## src/rtl/instr_fetch_pkg.sv

```systemverilog
// Shared definitions for the instruction-fetch stage: opcode constants seen
// by the main control decoder, the NOP word, the fetch FSM state type and
// the opcode field position inside an instruction word.
package instr_fetch_pkg;

  localparam logic [31:0] NOP_WORD = '0;

  // Opcodes that reach decode; fetch passes them through untouched.
  localparam logic [5:0] OP_RTYPE = 6'd0;
  localparam logic [5:0] OP_39    = 6'd39;
  localparam logic [5:0] OP_40    = 6'd40;
  localparam logic [5:0] OP_41    = 6'd41;
  localparam logic [5:0] OP_42    = 6'd42;
  localparam logic [5:0] OP_54    = 6'd54;

  // Opcode field slice within the instruction word.
  localparam int unsigned OP_MSB = 31;
  localparam int unsigned OP_LSB = 26;

  typedef enum logic {
    REQ,
    FULL
  } fetchState_t;

  // Force an address onto a word boundary.
  function automatic logic [31:0] alignWord(input logic [31:0] addr);
    return addr & ~32'h0000_0003;
  endfunction

endpackage

```

## src/rtl/instr_fetch_if.sv

```systemverilog
// Instruction-memory bus between the fetch stage and instruction memory.
//   imem_req   : fetch request, level, from fetch
//   imem_addr  : word-aligned fetch address, from fetch
//   imem_ack   : one-cycle acknowledge, from memory
//   imem_rdata : instruction word, valid with imem_ack, from memory
interface instr_fetch_if;
  logic        imem_req;
  logic [31:0] imem_addr;
  logic        imem_ack;
  logic [31:0] imem_rdata;

  modport master (output imem_req, imem_addr, input imem_ack, imem_rdata);
  modport slave  (input imem_req, imem_addr, output imem_ack, imem_rdata);
endinterface

```

## src/rtl/instr_fetch_skid.sv

```systemverilog
// One-entry skid buffer holding a fetched {instr, pc4} pair while decode is
// stalled.
//   clk, rst_n  : clock, synchronous active-low reset
//   load        : capture instrIn/pc4In, mark full
//   unload      : entry consumed, mark empty
//   flush       : drop the entry (redirect)
//   instrOut/pc4Out/full : buffered entry and occupancy
module fetch_skid (
  input  logic        clk,
  input  logic        rst_n,
  input  logic        load,
  input  logic        unload,
  input  logic        flush,
  input  logic [31:0] instrIn,
  input  logic [31:0] pc4In,
  output logic [31:0] instrOut,
  output logic [31:0] pc4Out,
  output logic        full
);

  always_ff @(posedge clk) begin
    if (!rst_n || flush) begin
      full     <= 1'b0;
      instrOut <= '0;
      pc4Out   <= '0;
    end else if (load) begin
      full     <= 1'b1;
      instrOut <= instrIn;
      pc4Out   <= pc4In;
    end else if (unload) begin
      full <= 1'b0;
    end
  end

endmodule

```

## src/rtl/instr_fetch.sv

```systemverilog
// Instruction-fetch stage with IF/ID pipeline register.
// Issues word reads over a req/ack bus, advances the PC, and presents the
// fetched instruction, its opcode and PC+4 to decode. A one-entry skid
// buffer absorbs a word that arrives while decode is stalled; redirect
// squashes IF/ID and the skid entry and refetches from the target.
//   clk, rst_n  : clock, synchronous active-low reset
//   imem        : instruction-memory bus (master side)
//   stall       : decode cannot accept; hold a valid IF/ID entry
//   redirect    : taken branch/jump, redirect_pc is the target
//   Instr/Op/PC4/valid : IF/ID register contents
module instr_fetch
  import instr_fetch_pkg::*;
#(
  parameter logic [31:0] RESET_PC = 32'h0000_0000
) (
  input  logic                clk,
  input  logic                rst_n,
  instr_fetch_if.master       imem,
  input  logic                stall,
  input  logic                redirect,
  input  logic [31:0]         redirect_pc,
  output logic [31:0]         Instr,
  output logic [5:0]          Op,
  output logic [31:0]         PC4,
  output logic                valid
);

  fetchState_t state;
  logic [31:0] pc;
  logic [31:0] pcNext;
  logic [31:0] skidInstr;
  logic [31:0] skidPc4;
  logic        skidFull;
  logic        skidLoad;
  logic        skidUnload;

  assign pcNext         = pc + 32'd4;
  assign imem.imem_req  = rst_n && (state == REQ);
  assign imem.imem_addr = pc;
  assign Op             = Instr[OP_MSB:OP_LSB];

  // A word arriving while decode holds a valid entry goes to the skid.
  assign skidLoad   = !redirect && (state == REQ) && imem.imem_ack && valid && stall;
  assign skidUnload = !redirect && (state == FULL) && !stall;

  fetch_skid uSkid (
    .clk      (clk),
    .rst_n    (rst_n),
    .load     (skidLoad),
    .unload   (skidUnload),
    .flush    (redirect),
    .instrIn  (imem.imem_rdata),
    .pc4In    (pcNext),
    .instrOut (skidInstr),
    .pc4Out   (skidPc4),
    .full     (skidFull)
  );

  always_ff @(posedge clk) begin
    if (!rst_n) begin
      state <= REQ;
      pc    <= RESET_PC;
      valid <= 1'b0;
      Instr <= NOP_WORD;
      PC4   <= '0;
    end else if (redirect) begin
      // Any same-cycle ack data is dropped by not writing IF/ID here.
      state <= REQ;
      pc    <= alignWord(redirect_pc);
      valid <= 1'b0;
      Instr <= NOP_WORD;
    end else begin
      case (state)
        REQ: begin
          if (imem.imem_ack) begin
            pc <= pcNext;
            if (!valid || !stall) begin
              Instr <= imem.imem_rdata;
              PC4   <= pcNext;
              valid <= 1'b1;
            end else begin
              state <= FULL;
            end
          end else if (!stall) begin
            valid <= 1'b0;
            Instr <= NOP_WORD;
          end
        end
        FULL: begin
          if (!stall && skidFull) begin
            Instr <= skidInstr;
            PC4   <= skidPc4;
            valid <= 1'b1;
            state <= REQ;
          end
        end
        default: state <= REQ;
      endcase
    end
  end

endmodule
```

## src/flat_wrapper.sv

```systemverilog
// flat-port wrapper written by rule: the top's interface ports become plain ports
module instr_fetch_flat import instr_fetch_pkg::*;
#(
  parameter logic [31:0] RESET_PC = 32'h0000_0000
)
  (clk, rst_n, stall, redirect, redirect_pc, Instr, Op, PC4, valid, imem_imem_req, imem_imem_addr, imem_imem_ack, imem_imem_rdata);
  instr_fetch_if imem_i ();
  input  logic clk;
  input  logic rst_n;
  input  logic stall;
  input  logic redirect;
  input  logic [31:0] redirect_pc;
  output logic [31:0] Instr;
  output logic [5:0] Op;
  output logic [31:0] PC4;
  output logic valid;
  output wire logic [$bits(imem_i.imem_req)-1:0] imem_imem_req;
  output wire logic [$bits(imem_i.imem_addr)-1:0] imem_imem_addr;
  input wire logic [$bits(imem_i.imem_ack)-1:0] imem_imem_ack;
  input wire logic [$bits(imem_i.imem_rdata)-1:0] imem_imem_rdata;
  assign imem_imem_req = imem_i.imem_req;
  assign imem_imem_addr = imem_i.imem_addr;
  assign imem_i.imem_ack = imem_imem_ack;
  assign imem_i.imem_rdata = imem_imem_rdata;
  instr_fetch #(.RESET_PC(RESET_PC)) u_core (.clk(clk), .rst_n(rst_n), .imem(imem_i), .stall(stall), .redirect(redirect), .redirect_pc(redirect_pc), .Instr(Instr), .Op(Op), .PC4(PC4), .valid(valid));
endmodule
```

## config.mk

```make
export PLATFORM = ihp-sg13g2
export DESIGN_NAME = instr_fetch_flat
export DESIGN_NICKNAME = d
export VERILOG_FILES = /design/src/rtl/instr_fetch_pkg.sv /design/src/rtl/instr_fetch_if.sv /design/src/rtl/instr_fetch_skid.sv /design/src/rtl/instr_fetch.sv /design/src/flat_wrapper.sv
export SDC_FILE = /design/constraint.sdc
export NUM_CORES = 1
export LEC_CHECK = 0
export BUFFER_PORTS_ARGS = -buffer_cell sg13g2_buf_2
export CORE_ASPECT_RATIO = 1.25
export CORE_MARGIN = 20
export CORE_UTILIZATION = 34
export CTS_BUF_LIST = sg13g2_buf_4
export DETAILED_ROUTE_END_ITERATION = 10
export SLEW_MARGIN = 15
export SYNTH_ARGS = -nofsm -noshare
export SYNTH_HDL_FRONTEND = slang
export SYNTH_SLANG_ARGS = --single-unit
```

## constraint.sdc

```tcl
create_clock -name clk -period 1.5 [get_ports clk]
set_input_delay 0 -clock clk [delete_from_list [all_inputs] [get_ports clk]]
set_output_delay 0 -clock clk [all_outputs]
set_load 0.005 [all_outputs]
```

==> results.md, run 1 <==
- After detailed routing, the number of vias per cell comes to between 5 and 6.
- The first global-routing pass estimated 55,800 um of wire.
- The slack of the worst reg-to-reg path is about 130 ps.
- The estimated wirelength of the detail-placed design is around 28,000 um.
- Sequential cells burn between 60% and 70% of the power.
- The depth of the worst register-to-register path is 6.
- The clock transition time at the flip-flop clock pins of the worst setup and hold paths is 40 ps.
- The static power due to leakage is 1.71 uW.
- The summed instance area of the synthesized netlist is approximately 16,000 um2.
- Broken down by cell family, the worst path's largest delay share belongs to simple AND/OR/NAND/NOR gates.
- Wire segments on Metal3 add up to 15,400 um in the final route.
- By area the synthesized netlist is led by sg13g2_dfrbpq_1 47%, sg13g2_nand2_1 5.2%, sg13g2_a21oi_1 4.8%, sg13g2_o21ai_1 4.4%, sg13g2_xnor2_1 3.8%.
- The clock passes through at most 3 buffers.
- In the final layout, the share of cells above drive strength 1 is 18.8%.
- Entering global routing, the biggest net connects 17 pins.
- The area of the core is about 46,000 um2.
- The switching power total is between 1500 and 2000 uW.
- The total clock buffers created by CTS is 49.
- Headroom to the max-slew limit came out at a little under nine tenths.
- The kind of critical path is reg -> reg.
- The post-synthesis compound-gate area fraction is roughly an eighth.
- The timing-limited maximum frequency is approximately 730 MHz.
- The slew at the pin with the worst max-slew slack is 352 ps.
- The worst hold path cell count is 4.
- The count of antenna-violating nets left after detailed routing is 0.
- The required arrival time at the worst endpoint is 1780 ps.
- The via count of the first global-routing pass is ~8,300.
- For this run, design rule violations remaining after detail routing come to 0.
- The library cells used most frequently in the layout, excluding fill and tap cells, are 183 x sg13g2_buf_2, 157 x sg13g2_dfrbpq_1, 157 x sg13g2_tiehi.
- STA puts the critical path data arrival time at approximately 1700 ps.
- The checks that failed: fanout limit.
- The number of H-tree levels is 5.
- The max-slew violation total from the final report is 0.
- The final net count is roughly 1,500.
- The tap cell instance count is 0.
- In the global route stage, overall resource usage came out at 7.13%.
- The number of violations reported at the end of detailed-routing iteration 0 is around 360.
- The buffering stage count on the worst path with inverters included is 1.
- The worst path in the final design needs a cycle of 1370 ps, including I/O delays and setup.
- The internal cell power is ~7400 uW.
- The net switching share of the total power is approximately 18%.
- The number of vias after detailed routing is approximately 8,000.
- The synthesized-area fraction occupied by xor and xnor cells is 4.83%.
- The share of synthesized area in the top cell type comes to 47.4%.
- Setup violations remaining at the end of the flow were counted as 0.
- The worst-skew pair later-pin latency is roughly 400 ps.
- Before antenna repair, the detailed router went through 4 iterations.
- The endpoint identified for the worst register-to-register timing path is u_core.imem.imem_addr[20].
- The area overhead of the layout relative to synthesis is 26.5%.
- The tree is rooted in a sg13g2_buf_4.
- TritonCTS built the clock tree.
- In this run the top signal layer used is Metal5.
- The floorplan step set the die height to 284 um.
- The fraction of the yosys area taken by sequential cells is around 47%.
- For hold timing, the worst endpoint is u_core.PC4[31].
- After detailed routing, the wire length on Metal2 is between 15,000 and 20,000 um.
- Leaving out fill and tap cells, the most frequent cell in the layout is sg13g2_buf_2.
- Setup repair after global routing left no endpoint under its margin.
- For this run, the number of Yosys warnings is 1.
- The clock sink count is around 160.
- The worst hold margin is approximately 38 ps.
- The total count of hold-check failures in the final report was 0.
- The initialized floorplan defines 63 standard-cell rows.
- Across the run, the number of max-cap violations was 0.
- The kind of end point of the critical path is a flop.
- The category of the worst setup path launch point is a flop.
- After detailed routing, the average wire length per cell comes to ~25 um.
- The final worst clock skew is about 11 ps.
- The setup TNS is 0 ps.
- The initial core utilization is between 30% and 40%.
- The flow ran to the end, but the final reports show violations.
- The number of antenna violations at the first check in global routing came to 0.
- After synthesis, the netlist uses 37 different library cells.
- The sum of Metal4 wire segment lengths after detailed routing is approximately 610 um.
- In this run the most critical hold path is launched from imem_imem_ack.
- The maximum cell stage delay along the critical path is between 200 and 300 ps.
- Combinational logic burns 9.0% of the power.
- The average footprint of a synthesized cell is 16.4 um2.
- The signal on the critical path passes through and4_1 -> nand4_1 -> buf_1 -> nor4_2 -> xnor2_1 -> a21oi_1.
- The floorplan step defined a die boundary enclosing about 67,000 um2.
- The worst register-to-register path begins at u_core.imem.imem_addr[16].
- The worst path uses between 90% and 100% of the clock period.
- The number of port buffers is approximately 170.
- The clock network burns 25.7% of the power.
- At the end of routability-driven placement, the weighted congestion stood at around 0.52.
- Counting flops and latches in the post-synthesis netlist gives between 150 and 200.
- Counting every instance in the synthesized netlist gives about 990.
- The max-fanout violation count was 1.
- The cell at the slowest stage of the critical path is sg13g2_dfrbpq_1.
- The total power after layout is ~9000 uW.
- The number of antenna diodes in the final layout is 0.
- The I/O pin count is around 170.
- After synthesis, the share of cell area in mux cells is under 10%.
- In this run the worst hold path is classified as in -> reg.
- IR analysis of the VDD net gives a maximum drop of between 6 and 7 mV.
- The final routed wirelength across all metal layers is between 30,000 and 40,000 um.
- The die extent in x is 235 um.
- After synthesis, the largest family of logic cells by area is simple AND/OR/NAND/NOR gates.
- In this run the power density over the cells is about 440 nW/um2.
- The global-route congestion overflow total is 0.
- Along the worst path, the maximum fanout reaches 6.
- The area fraction in and, or, nand and nor cells after synthesis is between 20% and 30%.
- The largest area contributor in the netlist is sg13g2_dfrbpq_1.
-- timing repair --
| action | in CTS | in global routing |
|---|---|---|
| setup buffers | 0 | 5 |
| hold buffers | 68 | 0 |
| hold endpoints to repair | 106 | 0 |
| resized for setup | 0 | 1 |
| endpoints found under the setup margin | 0 | 15 |
-- layer usage --
metal   track usage, %  vias up
Metal5               0        -
Metal3            11.0      100
Metal1               -     4286
Metal4               0        2
Metal2            18.3     3581
-- per-stage QoR --
stage | setup WS [ps] | instance area [um2] | utilization, % | cells
after CTS | 90.8 | 20500 | 44.1 | 1460
after global routing | 21.0 | 20500 | 44.2 | 1465
final | 130 | 20500 | 44.2 | 1465
after detailed placement | 113 | 18700 | 40.2 | 1340
after floorplan | 221 | 17400 | - | 1147
after global placement | 155 | 18700 | 40.2 | 1340
-- area by class of cell --
cell class                 count  area (um2)
inverter                      15        81.6
fill                        2833       25900
multi-input combinational    693        6960
clock inverter                 3        16.3
tie                          161        1170
clock buffer                  49         711
sequential                   157        7690
timing repair buffer         387        3900
-- cell families (layout without fill, tap and decap cells) --
group	after synthesis	count (layout)
multiplexers	20	20
XOR/XNOR	54	54
other	2	161
flip-flops	157	157
AO/OA/AOI/OAI	203	203
buffers and inverters	136	454
AND/OR/NAND/NOR	416	416
-- synth_stat cells --
cell               n
sg13g2_a21o_1      6
sg13g2_a21oi_1    85
sg13g2_a221oi_1   33
sg13g2_a22oi_1     1
sg13g2_and2_1     16
sg13g2_and3_1      5
sg13g2_and4_1      4
sg13g2_buf_1      59
sg13g2_buf_16      2
sg13g2_buf_2      22
sg13g2_buf_4      15
sg13g2_buf_8      23
sg13g2_dfrbpq_1  157
sg13g2_inv_1      15
sg13g2_mux2_1     20
sg13g2_nand2_1   117
sg13g2_nand2_2     2
sg13g2_nand2b_1    4
sg13g2_nand3_1    44
sg13g2_nand3b_1    2
sg13g2_nand4_1    15
sg13g2_nor2_1     82
sg13g2_nor2_2      1
sg13g2_nor2b_1    35
sg13g2_nor2b_2     2
sg13g2_nor3_1     51
sg13g2_nor3_2     12
sg13g2_nor4_1      1
sg13g2_nor4_2     13
sg13g2_o21ai_1    78
sg13g2_or2_1       6
sg13g2_or3_1       2
sg13g2_or4_1       2
sg13g2_tiehi       1
sg13g2_tielo       1
sg13g2_xnor2_1    42
sg13g2_xor2_1     12
-- state kept, by name, indices dropped and copies added (netlist names) --
name,cells
u_core.valid,1
u_core.uSkid.full,1
u_core.Instr,32
u_core.uSkid.instrOut,32
u_core.PC4,30
u_core.imem.imem_addr,30
u_core.uSkid.pc4Out,30
u_core.state,1
-- worst register-to-register path, delay by kind of cell (launching register included) --
family                 cells  stage delay [ps]
AND/OR/NAND/NOR            3              650
XOR/XNOR                   1              140
buffers and inverters      1              120
flip-flops                 1              260
AO/OA/AOI/OAI              1               80
-- power by group through the flow --
stage | Combinational (uW) | Sequential (uW) | Clock [uW]
after global placement | 694 | 5930 | 0
after global routing | 905 | 5870 | 2560
after detailed placement | 699 | 5930 | 0
final | 812 | 5860 | 2300
after CTS | 812 | 5860 | 2380
after floorplan | 474 | 5910 | 0
-- worst max-delay path by stage --
| stage | slack, ps | cells past startpoint | from | endpoint |
|---|---|---|---|---|
| final | 130 | 6 | u_core.imem.imem_addr[16] | u_core.imem.imem_addr[20] |
| after global routing | 20 | 7 | u_core.state | u_core.uSkid.pc4Out[23] |
| after detailed placement | 110 | 6 | u_core.state | u_core.PC4[23] |
| after global placement | 160 | 6 | u_core.imem.imem_addr[16] | u_core.imem.imem_addr[27] |
| after CTS | 90 | 6 | u_core.state | u_core.PC4[25] |
| after floorplan | 220 | 8 | u_core.imem.imem_addr[16] | u_core.PC4[30] |
(Power assumes the default switching activity.)
==> run 2, diff against run 1 <==
--- a/config.mk
+++ b/config.mk
@@ -9,8 +9,9 @@
 export CORE_ASPECT_RATIO = 1.25
 export CORE_MARGIN = 20
 export CORE_UTILIZATION = 34
-export CTS_BUF_LIST = sg13g2_buf_4
+export CTS_BUF_LIST = sg13g2_buf_4 sg13g2_buf_8 sg13g2_buf_16
 export DETAILED_ROUTE_END_ITERATION = 10
+export GPL_ROUTABILITY_DRIVEN = 1
 export SLEW_MARGIN = 15
 export SYNTH_ARGS = -nofsm -noshare
 export SYNTH_HDL_FRONTEND = slang
==> run 2 against run 1 <==
Net effect: the run still ends with fanout limit unresolved; critical path depth unchanged; count of clock-buffer cells in the layout is the same; combinational power is essentially flat; register-to-register slack lost 30 ps; clock skew shrank 5.1 ps; power rose by 26%; wire length increased by 0.14%; sequential share of layout area shrank 1.3 points; final cell count down 0.34%; global-route usage is 0.058 points higher; highest routed layer unchanged.
==> results.md, run 2 (synthesis gave the netlist of run 1 again) <==
- The run finished, with violations left.
- The checks that failed: fanout limit.
- The max-fanout violation count is 1 (unchanged).
- The slack of the worst reg-to-reg path is 100 ps (-30 ps).
- The gate family responsible for the most delay along the worst path is simple AND/OR/NAND/NOR gates.
- The y dimension of the die came to 284 um (unchanged).
- The static power due to leakage is 1.70 uW (-0.93%).
- The number of inserted diodes came to 0 (unchanged).
- The slew at the pin with the worst max-slew slack is 353 ps (+1.49 ps).
- The time the final worst path needs with I/O delays and setup is 1400 ps (+28.6 ps).
- The buffering stage count on the worst path with inverters included is 1 (unchanged).
- The number of violations reported at the end of detailed-routing iteration 0 was 391 (+9.2%).
- The clock sink count came to 157 (unchanged).
- The worst-skew pair later-pin latency is 370 ps (-30 ps).
- The clock transition time at the flip-flop clock pins of the worst setup and hold paths was 30 ps (about the same).
- The depth of the worst register-to-register path was 6 (unchanged).
- The total count of hold-check failures in the final report is 0 (unchanged).
- The die extent in x is 235 um (unchanged).
- The fraction of the cycle the final worst path needs is 93.2% (+1.9 points).
- The global-route congestion overflow total is 0 (unchanged).
- The worst setup slack before clock tree synthesis is 113 ps (unchanged).
- The signal arrival time at the worst endpoint was 1640 ps (about the same).
- The startpoint of the tightest hold check path is imem_imem_ack.
- The number of H-tree levels is 5 (unchanged).
- The internal cell power is 9370 uW (+27%).
- The area of the core was 46,400 um2 (unchanged).
- The fill cell instance count of the final layout came to 2,764 (-2.4%).
- The number of standard cells in the final layout excluding fillers came to 1,460 (-0.34%).
- The register cell area after layout is 7690 um2 (unchanged).
- The full die area is 66,900 um2 (unchanged).
- The clock share of power was 41.0% (+15 points).
- The tap cell instance count came to 0 (unchanged).
- The headroom to the max-slew limit is 85.9% (about the same).
- The number of antenna violations at the first check in global routing was 0 (unchanged).
- The source of the worst register-to-register timing path is u_core.state.
- The required arrival time at the worst endpoint came to 1740 ps (-40 ps).
- The final net count is 1,528 (-0.33%).
- The largest registers in the layout are u_core.Instr (32), u_core.uSkid.instrOut (32).
- The total power per unit cell area is 533 nW/um2 (+22%).
- The I/O pin count is 173 (unchanged).
- The timing-limited maximum frequency is 715 MHz (-2.0%).
- The max-slew violation total from the final report is 0 (unchanged).
- The instance count after placement with tap cells included is 1,340 (unchanged).
- In the layout the commonest cells are 182 x sg13g2_buf_2, 157 x sg13g2_dfrbpq_1, 157 x sg13g2_tiehi.
- The number of vias after detailed routing came to 7,951 (-0.23%).
- Traced cell by cell, the critical path runs through nor2b_2 -> a22oi_1 -> nor2_2 -> buf_2 -> mux2_1 -> o21ai_1.
- The mean routed wirelength per cell came to 24.7 um (+0.48%).
- The endpoint identified for the worst register-to-register timing path is u_core.PC4[25].
- The largest net degree at the start of global routing is 17 (unchanged).
- The portion of total power attributed to sequential cells was 51.9% (-13 points).
- The final routed wirelength across all metal layers came to 36,000 um (+0.14%).
- The area overhead of the layout relative to synthesis is 31.1%.
- The initial core utilization is 35.0% (unchanged).
- The maximum net fanout on the critical path came to 8 (+2).
- The count of antenna-violating nets left after detailed routing came to 0 (unchanged).
- The final weighted congestion in routability-driven placement came to 0.525 (unchanged).
- The count of TritonRoute iterations in the first routing pass is 4 (unchanged).
- The via count of the first global-routing pass came to 8,366 (+0.32%).
- The estimated wirelength of the detail-placed design is 28,400 um (unchanged).
- The worst hold-check path type is in -> reg.
- The number of port buffers was 166 (unchanged).
- The max capacitance violation total is 0 (unchanged).
- The total clock buffers created by CTS is 49 (unchanged).
- The area of the multi-input gates is 6960 um2 (unchanged).
- The slowest stage of the critical path belongs to the cell sg13g2_dfrbpq_1.
- The number of vias per cell after detailed routing was 5.45 (+0.12%).
- The kind of critical path is reg -> reg.
- STA classifies the critical path endpoint as a flop.
- The overall fraction of global-route tracks in use is 7.18% (+0.058 points).
- The switching power total was 1960 uW (+23%).
- The maximum cell stage delay along the critical path is 220 ps (-40 ps).
- For hold timing, the worst endpoint is u_core.valid.
- Leaving out fill and tap cells, the most frequent cell in the layout is sg13g2_buf_2.
- The setup TNS is 0 ps (unchanged).
- The cell chosen for the clock root is sg13g2_buf_8.
- The setup slack after layout is 101 ps (-28.6 ps).
- The category of the worst setup path launch point is a flop.
- The final worst clock skew came to 5.39 ps (-5.15 ps).
- The maximum clock insertion buffer count is 3 (unchanged).
- The net switching share of the total power came to 17.3% (-0.42 points).
- The wire length of the first global-routing pass is 56,000 um (+0.43%).
- The count of final setup violators is 0 (unchanged).
- The fraction of layout instances using a drive strength above 1 is 18.8% (about the same).
- TritonCTS built the clock tree.
- The maximum vdd drop is 6.21 mV (-10%).
- The number of cell rows is 63 (unchanged).
- The worst hold path cell count is 4 (unchanged).
- The power share of the combinational group is 7.1% (-1.9 points).
- Setup repair after global routing left no endpoint under its margin.
- The number of remaining DRC errors is 0 (unchanged).
[run 2: cell types whose count changed in the layout (fill, tap and decap cells not counted), sizes merged]
cell and delta:
buf -4, dlygate4sd3 -1
[run 2: timing repair]
action,4_1_cts,5_1_grt
endpoints found under the setup margin,0,6
gates resized for setup,0,1
hold endpoints to repair,103,0
hold buffers,67,0
setup buffers,0,1
[run 2: power by group through the flow]
stage / Clock, uW / Combinational, uW / Sequential (uW)
finish: 4640 / 810 / 5890
global route: 4920 / 902 / 5900
CTS: 4720 / 811 / 5890
detailed placement: 0 / 699 / 5930
global placement: 0 / 694 / 5930
floorplan: 0 / 474 / 5910
[run 2: worst max-delay path by stage]
stage | from | end | slack [ps] | cells past startpoint
3_3_place_gp | u_core.imem.imem_addr[16] | u_core.imem.imem_addr[27] | 160 | 6
4_1_cts | u_core.state | u_core.PC4[26] | 110 | 6
2_1_floorplan | u_core.imem.imem_addr[16] | u_core.PC4[30] | 220 | 8
6_report | u_core.state | u_core.PC4[25] | 100 | 6
5_1_grt | u_core.state | u_core.PC4[26] | 0.2 | 6
3_5_place_dp | u_core.state | u_core.PC4[23] | 110 | 6
[run 2: area by class of cell]
type,count,area share [%]
Inverter,15,0.384
Sequential cell,157,36.2
Timing Repair Buffer,382,18.1
Clock buffer,49,7.07
Clock inverter,3,0.0768
Multi-Input combinational cell,693,32.7
Tie cell,161,5.49
[run 2: worst min-delay path: stages]
cell,delay (ps)
sg13g2_buf_2,90
sg13g2_nand2b_1,60
sg13g2_buf_1,150
sg13g2_a21oi_1,90
[run 2: through the flow]
stage	cell area (um2)	total power, uW	utilization, %	hold slack (ps)
3_5_place_dp	18700	6630	40.2	180
4_1_cts	21300	11400	45.8	26.6
3_3_place_gp	18700	6620	40.2	176
6_report	21300	11300	45.8	51.8
5_1_grt	21300	11700	45.8	45.9
2_1_floorplan	17400	6390	-	106
[run 2: metal layers]
metal   part of all wire, %  up-vias  routed length (um)  GRT usage, %
Metal5                0.036        -                  13             0
Metal4                 0.94        4                 338             0
Metal3                   43       83               15400          10.9
Metal2                   56     3582               20300          18.6
Metal1                    -     4282                   -             -
